Note: the PDK is modified. The flow below ran on IHP SG13G2 with a modified .lib file, in which the cells' delays, pin capacitances and power were randomly rescaled. The results are therefore not those of the original IHP SG13G2. The other PDK files (.lef, .gds, wire RC) are unchanged.

<file path="src/rtl/divmod_feeder.sv">
// divmod_feeder
// Operand dispatcher in front of the 8-bit sequential divider. Jobs are
// buffered in a small circular FIFO. They are issued to the divider one at a
// time with a single-cycle start pulse. Results go to the consumer under a
// valid/ready handshake. Divide-by-zero jobs are resolved locally and never
// reach the divider.
//
// Ports
//   clk, rst                 clock, asynchronous active-high reset
//   in_valid/in_ready        job handshake; in_dividend/in_divisor operands
//   div_valid                start pulse to the divider
//   div_dividend/div_divisor registered divider operands
//   div_done                 divider result pulse
//   div_quotient/remainder   divider result, valid with div_done
//   res_valid/res_ready      result handshake
//   res_quotient/remainder   held result
//   res_dbz                  result came from a zero divisor
//   count                    FIFO occupancy
//   busy                     a job is in flight (state != IDLE)
//
// state | meaning
// IDLE  | waiting for a queued job; pops the head when the FIFO is not empty
// ISSUE | div_valid asserted for exactly this cycle
// WAIT  | divider running; captures the result on div_done
// DONE  | result presented to the consumer until res_ready
module divmod_feeder #(
    parameter int DEPTH = 4
) (
    input  logic                     clk,
    input  logic                     rst,
    input  logic                     in_valid,
    input  logic [7:0]               in_dividend,
    input  logic [7:0]               in_divisor,
    output logic                     in_ready,
    output logic                     div_valid,
    output logic [7:0]               div_dividend,
    output logic [7:0]               div_divisor,
    input  logic                     div_done,
    input  logic [7:0]               div_quotient,
    input  logic [7:0]               div_remainder,
    output logic                     res_valid,
    input  logic                     res_ready,
    output logic [7:0]               res_quotient,
    output logic [7:0]               res_remainder,
    output logic                     res_dbz,
    output logic [$clog2(DEPTH):0]   count,
    output logic                     busy
);

    localparam int AW = $clog2(DEPTH);
    localparam int CW = AW + 1;
    localparam logic [CW-1:0] FULL = CW'(DEPTH);

    typedef enum logic [1:0] {
        S_IDLE,
        S_ISSUE,
        S_WAIT,
        S_DONE
    } state_t;

    state_t          state_q, state_d;
    logic [15:0]     mem_q [DEPTH];
    logic [15:0]     mem_d [DEPTH];
    logic [AW-1:0]   wr_ptr_q, wr_ptr_d;
    logic [AW-1:0]   rd_ptr_q, rd_ptr_d;
    logic [CW-1:0]   count_q, count_d;
    logic [7:0]      div_dividend_q, div_dividend_d;
    logic [7:0]      div_divisor_q, div_divisor_d;
    logic [7:0]      res_quotient_q, res_quotient_d;
    logic [7:0]      res_remainder_q, res_remainder_d;
    logic            res_dbz_q, res_dbz_d;

    logic            push;
    logic            pop;
    logic [15:0]     head;

    assign in_ready      = (count_q != FULL);
    assign count         = count_q;
    assign busy          = (state_q != S_IDLE);
    assign div_valid     = (state_q == S_ISSUE);
    assign res_valid     = (state_q == S_DONE);
    assign div_dividend  = div_dividend_q;
    assign div_divisor   = div_divisor_q;
    assign res_quotient  = res_quotient_q;
    assign res_remainder = res_remainder_q;
    assign res_dbz       = res_dbz_q;

    // Entry layout: {dividend, divisor}
    assign head = mem_q[rd_ptr_q];
    assign push = in_valid && in_ready;

    always_comb begin
        state_d         = state_q;
        mem_d           = mem_q;
        wr_ptr_d        = wr_ptr_q;
        rd_ptr_d        = rd_ptr_q;
        count_d         = count_q;
        div_dividend_d  = div_dividend_q;
        div_divisor_d   = div_divisor_q;
        res_quotient_d  = res_quotient_q;
        res_remainder_d = res_remainder_q;
        res_dbz_d       = res_dbz_q;
        pop             = 1'b0;

        case (state_q)
            S_IDLE: begin
                if (count_q != '0) begin
                    pop = 1'b1;
                    if (head[7:0] != 8'h00) begin
                        div_dividend_d = head[15:8];
                        div_divisor_d  = head[7:0];
                        state_d        = S_ISSUE;
                    end else begin
                        // Zero divisor: all-ones quotient, dividend as remainder.
                        res_quotient_d  = 8'hFF;
                        res_remainder_d = head[15:8];
                        res_dbz_d       = 1'b1;
                        state_d         = S_DONE;
                    end
                end
            end
            S_ISSUE: begin
                state_d = S_WAIT;
            end
            S_WAIT: begin
                if (div_done) begin
                    res_quotient_d  = div_quotient;
                    res_remainder_d = div_remainder;
                    res_dbz_d       = 1'b0;
                    state_d         = S_DONE;
                end
            end
            S_DONE: begin
                if (res_ready) begin
                    state_d = S_IDLE;
                end
            end
            default: begin
                state_d = S_IDLE;
            end
        endcase

        if (push) begin
            mem_d[wr_ptr_q] = {in_dividend, in_divisor};
            wr_ptr_d        = wr_ptr_q + 1'b1;
        end
        if (pop) begin
            rd_ptr_d = rd_ptr_q + 1'b1;
        end
        case ({push, pop})
            2'b10:   count_d = count_q + 1'b1;
            2'b01:   count_d = count_q - 1'b1;
            default: count_d = count_q;
        endcase
    end

    always_ff @(posedge clk or posedge rst) begin
        if (rst) begin
            state_q         <= S_IDLE;
            for (int i = 0; i < DEPTH; i++) begin
                mem_q[i] <= '0;
            end
            wr_ptr_q        <= '0;
            rd_ptr_q        <= '0;
            count_q         <= '0;
            div_dividend_q  <= 8'h00;
            div_divisor_q   <= 8'h00;
            res_quotient_q  <= 8'h00;
            res_remainder_q <= 8'h00;
            res_dbz_q       <= 1'b0;
        end else begin
            state_q         <= state_d;
            mem_q           <= mem_d;
            wr_ptr_q        <= wr_ptr_d;
            rd_ptr_q        <= rd_ptr_d;
            count_q         <= count_d;
            div_dividend_q  <= div_dividend_d;
            div_divisor_q   <= div_divisor_d;
            res_quotient_q  <= res_quotient_d;
            res_remainder_q <= res_remainder_d;
            res_dbz_q       <= res_dbz_d;
        end
    end

endmodule

</file>
<file path="config.mk">
export PLATFORM = ihp-sg13g2
export DESIGN_NAME = divmod_feeder
export DESIGN_NICKNAME = d
export VERILOG_FILES = /design/src/rtl/divmod_feeder.sv
export SDC_FILE = /design/constraint.sdc
export NUM_CORES = 1
export LEC_CHECK = 0
export BUFFER_PORTS_ARGS = -buffer_cell sg13g2_buf_2
export CAP_MARGIN = 10
export CELL_PAD_IN_SITES_DETAIL_PLACEMENT = 1
export CELL_PAD_IN_SITES_GLOBAL_PLACEMENT = 1
export CORE_AREA = 18 18 186 189
export CTS_BUF_LIST = sg13g2_buf_8 sg13g2_buf_16
export CTS_CLUSTER_DIAMETER = 200
export CTS_CLUSTER_SIZE = 5
export DETAILED_ROUTE_END_ITERATION = 8
export DIE_AREA = 0 0 204 207
export LIB_FILES = /design/modified/sg13g2_stdcell_typ_1p20V_25C.lib
export PLACE_DENSITY = 0.59
export REMOVE_ABC_BUFFERS = 1
export SLEW_MARGIN = 20
export SYNTH_ARGS = -nofsm -noshare
export SYNTH_HDL_FRONTEND = slang
export SYNTH_SLANG_ARGS = --single-unit
</file>
<file path="constraint.sdc">
create_clock -name clk -period 12.24 [get_ports clk]
set_input_delay 1.836 -clock clk [delete_from_list [all_inputs] [get_ports clk]]
set_output_delay 1.836 -clock clk [all_outputs]
set_load 0.005 [all_outputs]
</file>
<file path="ihp-sg13g2_excerpts/config.mk">
# Some lines of ihp-sg13g2/config.mk
# The design's config.mk overrides what is set with ?=.
export DONT_USE_CELLS += \
sg13g2_lgcp_1 \
sg13g2_sighold \
sg13g2_slgcp_1 \
sg13g2_dfrbp_2
export CORE_MARGIN ?= 17.5
export PLACE_DENSITY ?= 0.65
export MIN_ROUTING_LAYER    ?= Metal2
export MAX_ROUTING_LAYER    ?= Metal5
</file>
<file path="ihp-sg13g2_excerpts/tech.lef">
# Some lines of ihp-sg13g2/lef/sg13g2_tech.lef
LAYER Metal1
  TYPE ROUTING ;
  DIRECTION HORIZONTAL ;
  PITCH 0.42 ;
  WIDTH 0.16 ;
END Metal1
LAYER Metal2
  TYPE ROUTING ;
  DIRECTION VERTICAL ;
  PITCH 0.48 ;
  WIDTH 0.20 ;
END Metal2
LAYER Metal3
  TYPE ROUTING ;
  DIRECTION HORIZONTAL ;
  PITCH 0.42 ;
  WIDTH 0.20 ;
END Metal3
LAYER Metal4
  TYPE ROUTING ;
  DIRECTION VERTICAL ;
  PITCH 0.48 ;
  WIDTH 0.20 ;
END Metal4
LAYER Metal5
  TYPE ROUTING ;
  DIRECTION HORIZONTAL ;
  PITCH 0.42 ;
  WIDTH 0.20 ;
END Metal5
# Some lines of ihp-sg13g2/lef/sg13g2_stdcell.lef
SITE CoreSite
  CLASS CORE ;
  SIZE 0.48 BY 3.78 ;
END CoreSite
</file>
<file path="ihp-sg13g2_excerpts/setRC.tcl">
# Some lines of ihp-sg13g2/setRC.tcl
# Resistance in kohm and capacitance in pF, per um of wire. Final timing uses extracted values instead.
set_layer_rc -layer Metal2 -resistance 2.53519E-03 -capacitance 1.69121E-04
set_layer_rc -layer Metal3 -resistance 1.54329E-03 -capacitance 1.82832E-04
set_layer_rc -layer Metal4 -resistance 6.31424E-04 -capacitance 1.66454E-04
set_layer_rc -layer Metal5 -resistance 6.84051E-04 -capacitance 8.57431E-05
set_wire_rc -signal -resistance 2.07259E-03 -capacitance 1.73072E-04
set_wire_rc -clock -resistance 2.48603E-03 -capacitance 1.44812E-04
</file>
<file path="ihp-sg13g2_excerpts/modified/cells.lib">
/* Modified .lib (not the original IHP SG13G2 values) */
/* Excerpt of the modified library that the flow read. Cells: for some kinds of gate, the type with
   the most total area after synthesis of run 1. It also covers part of the worst setup path after
   synthesis of run 1. Delay tables are given for some arcs of that path, cut to the rows and
   columns near its slews and loads. Where several tables fit an arc's edges, the slowest sets its
   delay; tables that set no delay on this path are left out. The other tables are samples, cut to
   their first index points. Other cells, attributes and tables are omitted. */
/* /design/modified/sg13g2_stdcell_typ_1p20V_25C.lib (modified) */
library (sg13g2_stdcell_typ_1p20V_25C) {
  delay_model : table_lookup;
  capacitive_load_unit (1,pf);
  leakage_power_unit : "1pW";
  time_unit : "1ns";
  voltage_unit : "1V";
  input_threshold_pct_fall : 50;
  input_threshold_pct_rise : 50;
  nom_voltage : 1.2;
  output_threshold_pct_fall : 50;
  output_threshold_pct_rise : 50;
  slew_lower_threshold_pct_fall : 20;
  slew_lower_threshold_pct_rise : 20;
  slew_upper_threshold_pct_fall : 80;
  slew_upper_threshold_pct_rise : 80;
  power_lut_template (POWER_7x7ds1) {
    variable_1 : input_transition_time;
    variable_2 : total_output_net_capacitance;
  }
  lu_table_template (TIMING_DELAY_7x7ds1) {
    variable_1 : input_net_transition;
    variable_2 : total_output_net_capacitance;
  }
  power_lut_template (passive_POWER_7x1ds1) {
    variable_1 : input_transition_time;
  }
  cell (sg13g2_a21oi_1) {
    area : 9.072;
    pin (Y) {
      direction : "output";
      function : "!((A1*A2)+B1)";
      timing () {
        related_pin : "B1";
        timing_sense : negative_unate;
        timing_type : combinational;
        when : "(A1 * !A2)";
        cell_rise (TIMING_DELAY_7x7ds1) {
          index_1 ("0.0186, 0.0966");
          index_2 ("0.0234, 0.039");
          values ( \
            "0.311294, 0.469805", \
            "0.372958, 0.531904" \
          );
        }
      }
    }
    pin (A1) {
      direction : "input";
      capacitance : 0.00364684;
      rise_capacitance : 0.00361296;
      fall_capacitance : 0.00368072;
    }
    pin (A2) {
      direction : "input";
      capacitance : 0.00368988;
      rise_capacitance : 0.00374594;
      fall_capacitance : 0.00363382;
    }
    pin (B1) {
      direction : "input";
      capacitance : 0.00348273;
      rise_capacitance : 0.00356805;
      fall_capacitance : 0.00339743;
    }
  }
  cell (sg13g2_a221oi_1) {
    area : 14.5152;
    cell_leakage_power : 56.8282;
    pin (Y) {
      direction : "output";
      function : "!((A1*A2)+(B1*B2)+C1)";
    }
    pin (A1) {
      direction : "input";
      capacitance : 0.00358953;
      rise_capacitance : 0.00355891;
      fall_capacitance : 0.00362014;
    }
    pin (A2) {
      direction : "input";
      capacitance : 0.00363299;
      rise_capacitance : 0.00369142;
      fall_capacitance : 0.00357457;
    }
    pin (B1) {
      direction : "input";
      capacitance : 0.00353868;
      rise_capacitance : 0.00352861;
      fall_capacitance : 0.00354875;
    }
    pin (B2) {
      direction : "input";
      capacitance : 0.00365491;
      rise_capacitance : 0.00373315;
      fall_capacitance : 0.00357669;
    }
    pin (C1) {
      direction : "input";
      capacitance : 0.00345564;
      rise_capacitance : 0.00354938;
      fall_capacitance : 0.0033619;
    }
  }
  cell (sg13g2_and3_1) {
    area : 12.7008;
    pin (X) {
      direction : "output";
      function : "(A*B*C)";
      timing () {
        related_pin : "C";
        timing_sense : positive_unate;
        timing_type : combinational;
        cell_rise (TIMING_DELAY_7x7ds1) {
          index_1 ("0.3294, 0.6408");
          index_2 ("0.001, 0.0234");
          values ( \
            "0.300702, 0.431847", \
            "0.375197, 0.51658" \
          );
        }
      }
    }
    pin (A) {
      direction : "input";
      capacitance : 0.00286536;
      rise_capacitance : 0.00285732;
      fall_capacitance : 0.0028734;
    }
    pin (B) {
      direction : "input";
      capacitance : 0.00284128;
      rise_capacitance : 0.00288888;
      fall_capacitance : 0.00279369;
    }
    pin (C) {
      direction : "input";
      capacitance : 0.0028504;
      rise_capacitance : 0.00291157;
      fall_capacitance : 0.00278924;
    }
  }
  cell (sg13g2_and4_1) {
    area : 14.5152;
    cell_leakage_power : 57.7254;
    pin (X) {
      direction : "output";
      function : "(A*B*C*D)";
    }
    pin (A) {
      direction : "input";
      capacitance : 0.00267784;
      rise_capacitance : 0.00266273;
      fall_capacitance : 0.00269295;
    }
    pin (B) {
      direction : "input";
      capacitance : 0.00282024;
      rise_capacitance : 0.00285919;
      fall_capacitance : 0.00278128;
    }
    pin (C) {
      direction : "input";
      capacitance : 0.00281504;
      rise_capacitance : 0.00286452;
      fall_capacitance : 0.00276557;
    }
    pin (D) {
      direction : "input";
      capacitance : 0.00282404;
      rise_capacitance : 0.00288418;
      fall_capacitance : 0.00276389;
    }
  }
  cell (sg13g2_buf_1) {
    area : 7.2576;
    cell_leakage_power : 78.3251;
    pin (X) {
      direction : "output";
      function : "A";
    }
    pin (A) {
      direction : "input";
      capacitance : 0.002535;
      rise_capacitance : 0.00256786;
      fall_capacitance : 0.00250214;
    }
  }
  cell (sg13g2_buf_2) {
    area : 9.072;
    pin (X) {
      direction : "output";
      function : "A";
      timing () {
        related_pin : "A";
        timing_sense : positive_unate;
        timing_type : combinational;
        cell_rise (TIMING_DELAY_7x7ds1) {
          index_1 ("0.0186, 0.0966, 0.174, 0.3294");
          index_2 ("0.001, 0.0468, 0.078");
          values ( \
            "0.0712067, 0.160277, 0.215858", \
            "0.118756, 0.209198, 0.264719", \
            "0.149521, 0.241845, 0.297451", \
            "0.194046, 0.291741, 0.346441" \
          );
        }
      }
    }
    pin (A) {
      direction : "input";
      capacitance : 0.00293357;
      rise_capacitance : 0.00298256;
      fall_capacitance : 0.00288458;
    }
  }
  cell (sg13g2_dfrbpq_1) {
    area : 48.9888;
    cell_leakage_power : 245.048;
    pin (Q) {
      direction : "output";
      function : "IQ";
      timing () {
        related_pin : "CLK";
        timing_sense : non_unate;
        timing_type : rising_edge;
        cell_rise (TIMING_DELAY_7x7ds1) {
          index_1 ("0.0186, 0.0966, 0.174");
          index_2 ("0.001, 0.0234");
          values ( \
            "0.211021, 0.299101", \
            "0.261742, 0.350598", \
            "0.296395, 0.385088" \
          );
        }
      }
    }
    pin (CLK) {
      direction : "input";
      capacitance : 0.00351749;
      rise_capacitance : 0.00377107;
      fall_capacitance : 0.00322165;
      internal_power () {
        rise_power (passive_POWER_7x1ds1) {
          index_1 ("0.0186, 0.0966, 0.174");
          values ( \
            "0.00695948, 0.00671611, 0.00673275" \
          );
        }
      }
    }
    pin (D) {
      direction : "input";
      capacitance : 0.00180292;
      rise_capacitance : 0.0017901;
      fall_capacitance : 0.00181574;
    }
    pin (RESET_B) {
      direction : "input";
      capacitance : 0.00646006;
      rise_capacitance : 0.00647267;
      fall_capacitance : 0.00644954;
    }
    ff (IQ,IQN) {
      clear : "RESET_B'";
      clocked_on : "CLK";
      next_state : "D";
    }
  }
  cell (sg13g2_inv_1) {
    area : 5.4432;
    cell_leakage_power : 45.3623;
    pin (Y) {
      direction : "output";
      function : "!(A)";
      timing () {
        related_pin : "A";
        timing_sense : negative_unate;
        timing_type : combinational;
        cell_fall (TIMING_DELAY_7x7ds1) {
          index_1 ("0.0186, 0.0966");
          index_2 ("0.001, 0.0234");
          values ( \
            "0.0345978, 0.125538", \
            "0.0690505, 0.205059" \
          );
        }
      }
    }
    pin (A) {
      direction : "input";
      capacitance : 0.00289612;
      rise_capacitance : 0.00294839;
      fall_capacitance : 0.00284387;
    }
  }
  cell (sg13g2_mux2_1) {
    area : 18.144;
    cell_leakage_power : 147.803;
    pin (X) {
      direction : "output";
      function : "(!S*A0)+(S*A1)";
      timing () {
        related_pin : "S";
        timing_sense : negative_unate;
        timing_type : combinational;
        when : "(A0 * !A1)";
        cell_fall (TIMING_DELAY_7x7ds1) {
          index_1 ("0.0186, 0.0966, 0.174");
          index_2 ("0.001, 0.0234");
          values ( \
            "0.191278, 0.282464", \
            "0.237349, 0.328436", \
            "0.266707, 0.357631" \
          );
        }
      }
      internal_power () {
        related_pin : "S";
        rise_power (POWER_7x7ds1) {
          index_1 ("0.0186, 0.0966, 0.174");
          index_2 ("0.001, 0.0234");
          values ( \
            "0.00481069, 0.00501241", \
            "0.00476228, 0.00495377", \
            "0.00474574, 0.00489971" \
          );
        }
      }
    }
    pin (A0) {
      direction : "input";
      capacitance : 0.00347569;
      rise_capacitance : 0.00352876;
      fall_capacitance : 0.0034226;
    }
    pin (A1) {
      direction : "input";
      capacitance : 0.00360576;
      rise_capacitance : 0.00365862;
      fall_capacitance : 0.0035529;
    }
    pin (S) {
      direction : "input";
      capacitance : 0.00631289;
      rise_capacitance : 0.00637074;
      fall_capacitance : 0.00625504;
    }
  }
  cell (sg13g2_nand2_1) {
    area : 7.2576;
    cell_leakage_power : 35.7481;
    pin (Y) {
      direction : "output";
      function : "!(A*B)";
      timing () {
        related_pin : "A";
        timing_sense : negative_unate;
        timing_type : combinational;
        cell_rise (TIMING_DELAY_7x7ds1) {
          index_1 ("0.0186, 0.0966, 0.174");
          index_2 ("0.001, 0.0234, 0.039");
          values ( \
            "0.025217, 0.0964149, 0.144407", \
            "0.0485132, 0.143759, 0.193463", \
            "0.060139, 0.181272, 0.236912" \
          );
        }
      }
    }
    pin (A) {
      direction : "input";
      capacitance : 0.00406916;
      rise_capacitance : 0.00412797;
      fall_capacitance : 0.00401035;
    }
    pin (B) {
      direction : "input";
      capacitance : 0.00419915;
      rise_capacitance : 0.0043654;
      fall_capacitance : 0.00403288;
    }
  }
  cell (sg13g2_nor2_1) {
    area : 7.2576;
    cell_leakage_power : 39.8033;
    pin (Y) {
      direction : "output";
      function : "!(A+B)";
      timing () {
        related_pin : "A";
        timing_sense : negative_unate;
        timing_type : combinational;
        cell_rise (TIMING_DELAY_7x7ds1) {
          index_1 ("0.0186, 0.0966");
          index_2 ("0.001, 0.0234, 0.039");
          values ( \
            "0.0528544, 0.217875, 0.330997", \
            "0.0826694, 0.25709, 0.370592" \
          );
        }
      }
      internal_power () {
        related_pin : "B";
        rise_power (POWER_7x7ds1) {
          index_1 ("0.0186, 0.0966, 0.174");
          index_2 ("0.001, 0.0234");
          values ( \
            "0.00113793, 0.00135076", \
            "0.00109543, 0.00122173", \
            "0.00117393, 0.00121046" \
          );
        }
      }
    }
    pin (A) {
      direction : "input";
      capacitance : 0.00468265;
      rise_capacitance : 0.00463876;
      fall_capacitance : 0.00472654;
    }
    pin (B) {
      direction : "input";
      capacitance : 0.00449535;
      rise_capacitance : 0.00460887;
      fall_capacitance : 0.00438182;
    }
  }
  cell (sg13g2_o21ai_1) {
    area : 9.072;
    cell_leakage_power : 45.5904;
    pin (Y) {
      direction : "output";
      function : "!((A1+A2)*B1)";
      timing () {
        related_pin : "A1";
        timing_sense : negative_unate;
        timing_type : combinational;
        cell_rise (TIMING_DELAY_7x7ds1) {
          index_1 ("0.0186, 0.0966");
          index_2 ("0.001, 0.0234");
          values ( \
            "0.112294, 0.375693", \
            "0.160185, 0.430134" \
          );
        }
      }
    }
    pin (A1) {
      direction : "input";
      capacitance : 0.00458531;
      rise_capacitance : 0.00471128;
      fall_capacitance : 0.00445933;
    }
    pin (A2) {
      direction : "input";
      capacitance : 0.00454322;
      rise_capacitance : 0.00479745;
      fall_capacitance : 0.00428898;
    }
    pin (B1) {
      direction : "input";
      capacitance : 0.0043651;
      rise_capacitance : 0.00448748;
      fall_capacitance : 0.00424271;
    }
  }
  cell (sg13g2_or2_1) {
    area : 9.072;
    cell_leakage_power : 51.7028;
    pin (X) {
      direction : "output";
      function : "(A+B)";
      timing () {
        related_pin : "A";
        timing_sense : positive_unate;
        timing_type : combinational;
        cell_rise (TIMING_DELAY_7x7ds1) {
          index_1 ("0.0186, 0.0966");
          index_2 ("0.001, 0.0234");
          values ( \
            "0.0845501, 0.183511", \
            "0.140296, 0.240042" \
          );
        }
      }
    }
    pin (A) {
      direction : "input";
      capacitance : 0.0033575;
      rise_capacitance : 0.00334465;
      fall_capacitance : 0.00337034;
    }
    pin (B) {
      direction : "input";
      capacitance : 0.00312408;
      rise_capacitance : 0.00319459;
      fall_capacitance : 0.00305357;
    }
  }
  cell (sg13g2_xnor2_1) {
    area : 14.5152;
    cell_leakage_power : 93.4882;
    pin (Y) {
      direction : "output";
      function : "!(A^B)";
      timing () {
        related_pin : "A";
        timing_sense : non_unate;
        timing_type : combinational;
        cell_rise (TIMING_DELAY_7x7ds1) {
          index_1 ("0.0186, 0.0966");
          index_2 ("0.001, 0.0234, 0.039");
          values ( \
            "0.0957371, 0.32809, 0.486371", \
            "0.144211, 0.384706, 0.543627" \
          );
        }
      }
    }
    pin (A) {
      direction : "input";
      capacitance : 0.00860134;
      rise_capacitance : 0.00865212;
      fall_capacitance : 0.00855056;
    }
    pin (B) {
      direction : "input";
      capacitance : 0.00778511;
      rise_capacitance : 0.0078177;
      fall_capacitance : 0.00775253;
    }
  }
}
</file>
Results with the modified .lib:
# Word-level counts from Yosys, hierarchy flattened
# Index checks and enable logic that the tools add are counted.
[totals]
elab_cells = 69
register_bits = 106
[classes]
mux = 26
add_sub_neg = 4
order_cmp = 3
n_eq_ne = 10
n_reduce_logical = 11
bitwise = 2
[ops]
columns = ["cell", "n"]
rows = [
  ["bitwise mux 64 bit", 1],
  ["2-to-1 mux 16 bit", 3],
  ["2-to-1 mux 8 bit", 6],
  ["binary-select mux 16 bit (select 2 bit)", 1],
  ["demux 16 bit (select 2 bit)", 1],
  ["one-hot mux 8 bit (2 select lines)", 2],
  ["2-to-1 mux 2 bit", 4],
  ["one-hot mux 2 bit (4 select lines)", 1],
  ["nonzero test 8 bit", 1],
  ["equality test 2 bit, second input constant", 3],
  ["greater-or-equal comparator 3 bit, second input constant", 2],
  ["inequality test 2 bit, second input constant", 3],
  ["NOT 2 -> 3 bit", 2],
  ["one-hot mux 3 bit (2 select lines)", 1],
  ["AND reduction 3 bit", 2],
  ["nonzero test 2 bit", 3],
  ["2-to-1 mux 1 bit", 5],
  ["adder 2 x 1 -> 2 bit, second input constant", 2],
  ["equality test 2 x 1 -> 1 bit, second input constant", 2],
  ["AND reduction 4 bit", 1],
  ["adder 3 x 1 -> 3 bit, second input constant", 1],
  ["less-than comparator 3 x 1 -> 1 bit, second input constant", 1],
  ["inequality test 3 bit, second input constant", 1],
  ["nonzero test 3 bit", 1],
  ["other kinds (5)", 6],
]

# Logic depth before layout (Yosys ltp)
# Gate-level depths: netlist of run 1.
[depth]
word_depth = 8
mapped_depth = 7

# Least setup slack after synthesis of run 1
# No wires, ideal clock.
[synth_path]
path_type = "input port to flip-flop"
start = "in in_valid"
end = "reg mem_q[38] (netlist bit)"
stages = 6
arrival_time_ps = 3288
setup_ps = 171
setup_slack_ps = 8781
cell_sequence = "inv_1 a21oi_1 and3_1 buf_2 buf_2 mux2_1"
[synth_between]
elab_chain_len = 1
[synth_rtl]
columns = ["element", "line_no", "source"]
rows = [
  ["from (decl)", "31", "input logic in_valid,"],
  ["logical AND 1 bit", "90", "assign push = in_valid && in_ready;"],
  ["to (signal assigned)", "173", "mem_q <= mem_d;"],
  ["to (decl)", "62", "logic [15:0] mem_q [DEPTH];"],
]
# Every way passes these cells.
# A chain may end at the register's enable or synchronous reset.

# Worst setup path after layout of run 1
[layout_path]
start = "in in_valid"
end = "reg mem_q[34] (netlist bit)"
# The elaborated chain is that of the path after synthesis.

# The excerpt's cells in the synthesized netlist of run 1
[synth_cells_by_type]
columns = ["lib_cell", "n", "area_um2"]
rows = [
  ["dfrbpq_1", 106, 5192.8],
  ["mux2_1", 88, 1596.7],
  ["nor2_1", 28, 203.2],
  ["a221oi_1", 9, 130.6],
  ["a21oi_1", 13, 117.9],
  ["buf_1", 15, 108.9],
  ["o21ai_1", 12, 108.9],
  ["inv_1", 16, 87.1],
  ["or2_1", 9, 81.6],
  ["xnor2_1", 5, 72.6],
  ["buf_2", 6, 54.4],
  ["nand2_1", 5, 36.3],
  ["and4_1", 1, 14.5],
  ["and3_1", 1, 12.7],
  ["other types (14)", 46, 1023.3],
  ["all cells", 360, 8841.6],
]

# Cell delays on the worst setup path before layout of run 1
# No wires, ideal clock.
[synth_path_start]
path_type = "input port to flip-flop"
input_arrival_ns = 1.8360
[synth_path_arcs]
columns = ["lib_cell", "pins", "edges", "input_transition_ns", "fanout", "load_cap_pF", "arc_delay_ns"]
rows = [
  ["inv_1", "A->Y", "rise->fall", 0.0000, 3, 0.0112, 0.0630],
  ["a21oi_1", "B1->Y", "fall->rise", 0.0635, 5, 0.0241, 0.3536],
  ["and3_1", "C->X", "rise->rise", 0.3919, 1, 0.0030, 0.3274],
  ["buf_2", "A->X", "rise->rise", 0.0633, 8, 0.0476, 0.1897],
  ["buf_2", "A->X", "rise->rise", 0.1345, 10, 0.0607, 0.2499],
  ["mux2_1", "S->X", "rise->fall", 0.1687, 1, 0.0018, 0.2680],
]
[synth_path_end]
arrival_time_ns = 3.2877
t_required_ns = 12.0691
setup_slack_ns = 8.7815

Results with the modified .lib:
==> results of run 1 <==
==> routing by layer <==
layer   routed length [µm]  vias to the layer above  share of wire, %  GRT usage (%)
Metal1                   -                     1619                 -              -
Metal2                9240                     1526                53           14.2
Metal3                8310                       11                47           9.73
Metal4                  27                        2              0.15              0
Metal5                  14                        -             0.080              0
==> layout make-up <==
| type | count | area (µm²) |
|---|---|---|
| clock inverter | 6 | 32.7 |
| clock buffer | 17 | 749 |
| inverter | 16 | 87.1 |
| sequential | 106 | 5190 |
| fill | 1859 | 18100 |
| timing repair buffer | 117 | 987 |
| multi-input combinational | 214 | 3310 |
==> how the worst max path moves through the flow <==
| stage | startpoint | endpoint | slack [ns] |
|---|---|---|---|
| after floorplan | rst | count[0] | 5.92 |
| after global placement | in_valid | mem_q[32] | 8.05 |
| after detailed placement | in_valid | mem_q[37] | 7.92 |
| after CTS | in_valid | mem_q[34] | 8.36 |
| after global routing | in_valid | mem_q[38] | 8.22 |
| final | in_valid | mem_q[34] | 8.40 |
==> cell usage in the layout, fill, tap and decap left out, types with 3 or more instances in the layout <==
cell      count
nor2_1       28
nand3_1       3
xnor2_1       5
inv_1        22
dfrbpq_1    106
nand2_1       5
a21oi_1      13
o21ai_1      12
a21o_1        3
buf_16       16
nor2b_1       4
mux2_1       88
nor3_1        3
or2_1         9
buf_1        41
nand2b_1      3
a221oi_1      9
buf_2        76
mux4_1       16
==> per-stage QoR <==
step	cells	power [W]	utilization, %	area, µm²
after floorplan	336	0.000768	-	8590
after global placement	453	0.000905	33.6	9570
after detailed placement	453	0.000913	33.6	9570
after CTS	476	0.00117	36.3	10400
after global routing	476	0.00123	36.3	10400
final	476	0.00115	36.3	10400
==> critical path: stages <==
cell and delay [ns]:
buf_2 0.09, inv_1 0.11, a21oi_1 0.46, and3_1 0.55, buf_1 0.30, buf_1 0.41
mux2_1 0.33
==> synthesized netlist by cell type, types with 2 or more instances <==
master / instances / area, µm²
nor4_1: 2 / 21.8
buf_2: 6 / 54.4
nor2_1: 28 / 203
a221oi_1: 9 / 131
nor3_1: 3 / 27.2
nand2_1: 5 / 36.3
or2_1: 9 / 81.6
a21oi_2: 2 / 29.0
nor4_2: 2 / 43.5
xnor2_1: 5 / 72.6
inv_1: 16 / 87.1
mux2_1: 88 / 1600
buf_8: 2 / 47.2
a21o_1: 3 / 38.1
mux4_1: 16 / 610
nand3_1: 3 / 27.2
o21ai_1: 12 / 109
nor3_2: 2 / 32.7
nand3b_1: 2 / 25.4
nand2b_1: 3 / 27.2
a21oi_1: 13 / 118
buf_1: 15 / 109
dfrbpq_1: 106 / 5190
nor2b_1: 4 / 36.3
==> flip-flops by register name, indices dropped and copies added, names as in the netlist <==
signal,count
mem_q,64
res_dbz,1
div_dividend,8
rd_ptr_q,2
count,3
res_remainder,8
wr_ptr_q,2
res_quotient,8
state_q,2
div_divisor,8
==> power by group through the flow <==
stage	sequential, W	clock [W]	combinational (W)
2_1_floorplan	0.000537	0	0.000232
3_3_place_gp	0.000531	0	0.000375
3_5_place_dp	0.000534	0	0.000380
4_1_cts	0.000531	0.000259	0.000382
5_1_grt	0.000545	0.000271	0.000418
6_report	0.000528	0.000254	0.000373
==> kinds of logic (layout without fill, tap and decap cells) <==
logic type | count (synthesis) | in the layout
xor+xnor | 5 | 5
flops | 106 | 106
buf+inv | 40 | 156
simple gates | 66 | 66
mux | 104 | 104
compound gates | 39 | 39
==> results.ini, run 1 <==
[run_status]
status = finished with violations
failed_checks = fanout limit

[timing]
slew_headroom_pct = 77.8
skew_ns = 0.00702
period_share_pct = 31.4
holdWs_ns = 0.455
timing.final.ws_setup_ns = 8.40
drv_fanout = 1
grt_setup_unrepaired = false
setup_viol = 0
maxSlewViolCount = 0
worstMarginPinSlew_ns = 0.556
fmax_ghz = 0.260
hold_viol = 0
period_needed_ns = 3.84
finalSetupTns_ns = 0

[global_route]
grt_overflow = 0
track_usage_pct = 5.85
grt_max_degree = 17
grt_antenna_before_repair = 0
grt_pass1_vias = 3635
grt_pass1_wl_um = 26900

[yosys]
synth_seq_cells = 106
syn_area_um2 = 8840
synth_cells = 360
yosysWarnings = 1
synth.avg_cell_area_um2 = 24.6
synth_comb_area_leader = multiplexers
synth_xor_area_share_pct = 0.821
muxShareOfSynthArea_pct = 25.0
synth-compound-area-share_pct = 4.80
synth_cell_types = 28
ys_seq_area_share_pct = 58.7
synth_flop_cell = dfrbpq_1
synth-simple-area-share_pct = 6.81

[worst_hold_path]
whs_endpoint = div_divisor[4]
min_path_type = reg2reg
hold_depth = 1
hold_start = div_divisor[4]

[power_and_ir_drop]
powerDensity_nw_per_um2 = 112
p_clk_share_pct = 22.0
internal_power_w = 0.000734
seqPwrFrac_pct = 45.7
vdd_ir_drop_max_mv = 0.864
p_sw_w = 0.000421
p_sw_share_pct = 36.4
power_frac_comb_pct = 32.3
leakage_nw = 543

[placement]
port_buffers = 76
gp_congestion = 0.495
hpwl_um = 13600
place_ws_ns = 7.92

[final_layout]
nets = 509
drive_gt1_share_pct = 20.8
syn_to_final_growth_pct = 17.1
diodes = 0

[clock_tree]
cts-root-buf = buf_8
cts_buffers = 17
clkSlewWorstSetupHoldPaths_ns = 0.04
clockBufferDepth = 2
cts_setup_buffers = 0
cts.sinks = 106
postCtsResizedCells = 0
cts_tree = built
clk_latency_ns = 0.42
holdBufCountCts = 0
htree_levels = 4

[worst_setup_path]
worst_r2r_endpoint = div_divisor[2]
criticalPathCategory = in2reg
r2r_start = rd_ptr_q[1]
reg2reg_depth = 6
cp-end-kind = flop
reg2reg_slack_ns = 8.60
worstPathArrival_ns = 4.10
startpoint_type = input pin
cp_max_fo = 8
crit_required_ns = 12.49

[floorplan]
initial_core_util_pct = 31.0
die-area_um2 = 42200
die_height_um = 207
num_tap_cells = 0
rows = 45
io_pins = 77
core_um2 = 28500
fp.dieW_um = 204

[routing]
wl_per_cell_um = 37.0
dr.pass1.iters = 4
drt_iter0_markers = 132
ant_nets = 0
routed_wl_um = 17600
vias = 3158
drc = 0
drt-vias-per-instance = 6.63

[flow_run]
maxCapViolCount = 0

No activity file was read; power rests on OpenSTA's default activity.
==> run 2: changes to the inputs <==
clock period = 3.6 ns   (was 12.24 ns; I/O delays follow)
Results with the modified .lib:
==> results.ini, run 2 (synthesis results as in run 1) <==
[final_layout]
layout_common_cells = dfrbpq_1 (106), mux2_1 (88), buf_2 (83)  ; was dfrbpq_1 (106), mux2_1 (88), buf_2 (76)
largest_reg_flops = 64  ; unchanged
final_cells = 479  ; was 476
diodes = 0  ; unchanged
drive_gt1_share_pct = 22.1  ; was 20.8%
final_common_cell = dfrbpq_1  ; unchanged
n_fill_cell = 1846  ; was 1859
syn_to_final_growth_pct = 17.5  ; was 17.1%
largest-register = mem_q  ; unchanged
nets = 512  ; was 509

[floorplan]
initial_core_util_pct = 31.0  ; unchanged
io_pins = 77  ; unchanged
die_height_um = 207  ; unchanged
fp.dieW_um = 204  ; unchanged
num_tap_cells = 0  ; unchanged
core_um2 = 28500  ; unchanged
die-area_um2 = 42200  ; unchanged
rows = 45  ; unchanged

[power_and_ir_drop]
p_sw_share_pct = 36.5  ; was 36.4%
internal_power_w = 0.00250  ; was 0.000734 W
vdd_ir_drop_max_mv = 2.70  ; was 0.864 mV
p_sw_w = 0.00143  ; was 0.000421 W
powerDensity_nw_per_um2 = 378  ; was 112 nW/µm²
leakage_nw = 544  ; was 543 nW
p_clk_share_pct = 21.8  ; was 22.0%
seqPwrFrac_pct = 46.1  ; was 45.7%
power_frac_comb_pct = 32.0  ; was 32.3%

[flow_run]
maxCapViolCount = 0  ; unchanged

[timing]
slew_headroom_pct = 75.8  ; was 77.8%
holdWs_ns = 0.391  ; was 0.455 ns
drv_fanout = 1  ; unchanged
period_needed_ns = 2.86
skew_ns = 0.00736  ; was 0.00702 ns
maxSlewViolCount = 0  ; unchanged
setup_viol = 0  ; unchanged
period_share_pct = 79.5
worstMarginPinSlew_ns = 0.607  ; was 0.556 ns
grt_setup_unrepaired = false  ; unchanged
hold_viol = 0  ; unchanged
fmax_ghz = 0.350

[placement]
placedCellCount = 456  ; was 453
gp_congestion = 0.491  ; was 0.495
port_buffers = 76  ; unchanged
hpwl_um = 13700  ; was 13600 µm

[worst_hold_path]
hold_start = res_ready  ; was div_divisor[4]
min_path_type = in2reg  ; was reg2reg

[routing]
wl_metal2_um = 9070  ; was 9240 µm
top_layer = Metal4  ; was Metal5
drt-vias-per-instance = 6.56  ; was 6.63
routed_wl_um = 17800  ; was 17600 µm
ant_nets = 0  ; unchanged
metal4_length_um = 44  ; was 27 µm
wl_per_cell_um = 37.2  ; was 37.0 µm
dr.pass1.iters = 4  ; unchanged
vias = 3141  ; was 3158
route.metal3.wl_um = 8720  ; was 8310 µm
drc = 0  ; unchanged
drt_iter0_markers = 141  ; was 132

[clock_tree]
cts_buffers = 17  ; unchanged
clk_latency_ns = 0.42  ; about the same
htree_levels = 4  ; unchanged
cts-root-buf = buf_8  ; unchanged
holdBufCountCts = 0  ; unchanged
postCtsResizedCells = 0  ; unchanged
cts_setup_buffers = 0  ; unchanged
cts_tree = built  ; unchanged
clockBufferDepth = 2  ; unchanged
clkSlewWorstSetupHoldPaths_ns = 0.04  ; about the same
cts.sinks = 106  ; unchanged

[global_route]
grt_pass1_wl_um = 26900  ; about the same
grt_overflow = 0  ; unchanged
grt_antenna_before_repair = 0  ; unchanged
track_usage_pct = 5.84  ; was 5.85%
grt_max_degree = 17  ; unchanged
grt_pass1_vias = 3577  ; was 3635

[run_status]
failed_checks = fanout limit  ; unchanged
status = finished with violations  ; unchanged

[worst_setup_path]
criticalPathCategory = reg2reg  ; was in2reg
startpoint_type = flop  ; was input pin
worstPathArrival_ns = 3.11  ; was 4.10 ns
cp-end-kind = flop  ; unchanged
crit_required_ns = 3.85  ; was 12.49 ns
r2r_start = rd_ptr_q[1]  ; unchanged
critPathLaunch = rd_ptr_q[1]  ; was in_valid
cp_max_fo = 8  ; unchanged

## run 2: cell types whose count changed in the layout (fill, tap and decap cells not counted), sizes merged
| cell | previous run | this run |
|---|---|---|
| buf | 134 | 137 |
## run 2: worst max-delay path, cell delays in order, from the launching register on
cell	delay [ns]
dfrbpq_1	0.37
buf_2	0.36
mux4_1	0.47
nor4_2	0.45
a21oi_2	0.48
buf_2	0.32
mux2_1	0.24
## run 2: per-stage QoR
stage	TNS (ns)	worst slack (ns)	util [%]	area, µm²	power [W]
floorplan	-150.50	-1.42	-	8590	0.00261
global placement	0	0.849	33.7	9610	0.00308
detailed placement	0	0.668	33.7	9610	0.00311
CTS	0	0.648	36.5	10400	0.00399
global route	0	0.519	36.5	10400	0.00420
finish	0	0.739	36.5	10400	0.00393
## run 2: power by group through the flow
stage,clock (W),sequential [W],combinational (W)
floorplan,0,0.00182,0.000787
global placement,0,0.00184,0.00125
detailed placement,0,0.00183,0.00128
CTS,0.000874,0.00182,0.00129
global route,0.000918,0.00187,0.00141
finish,0.000858,0.00181,0.00126
## run 2: layout make-up
| type | count | area [µm²] | share of cell area, % |
|---|---|---|---|
| clock buffers | 17 | 749 | 7.21 |
| inverters | 16 | 87.1 | 0.838 |
| clock inverters | 6 | 32.7 | 0.314 |
| multi-input cells | 214 | 3310 | 31.8 |
| repair buffers | 120 | 1020 | 9.83 |
| flip-flops and latches | 106 | 5190 | 50.0 |
## run 2: metal layers
layer   GRT usage [%]  vias to the layer above
Metal2           13.9                     1499
Metal1              -                     1628
Metal4              0                        0
Metal5              0                        -
Metal3           9.92                       14
## run 2: worst paths after layout
path                                   to  slack, ns  cells past startpoint
max                        div_divisor[3]       0.74                      6
min                            state_q[0]       0.39                      2
max reg2reg                div_divisor[3]       0.74                      6
min reg2reg                     mem_q[37]       0.45                      1
max in group asynchronous        mem_q[7]       1.89                      5
min in group asynchronous       mem_q[49]       0.72                      2
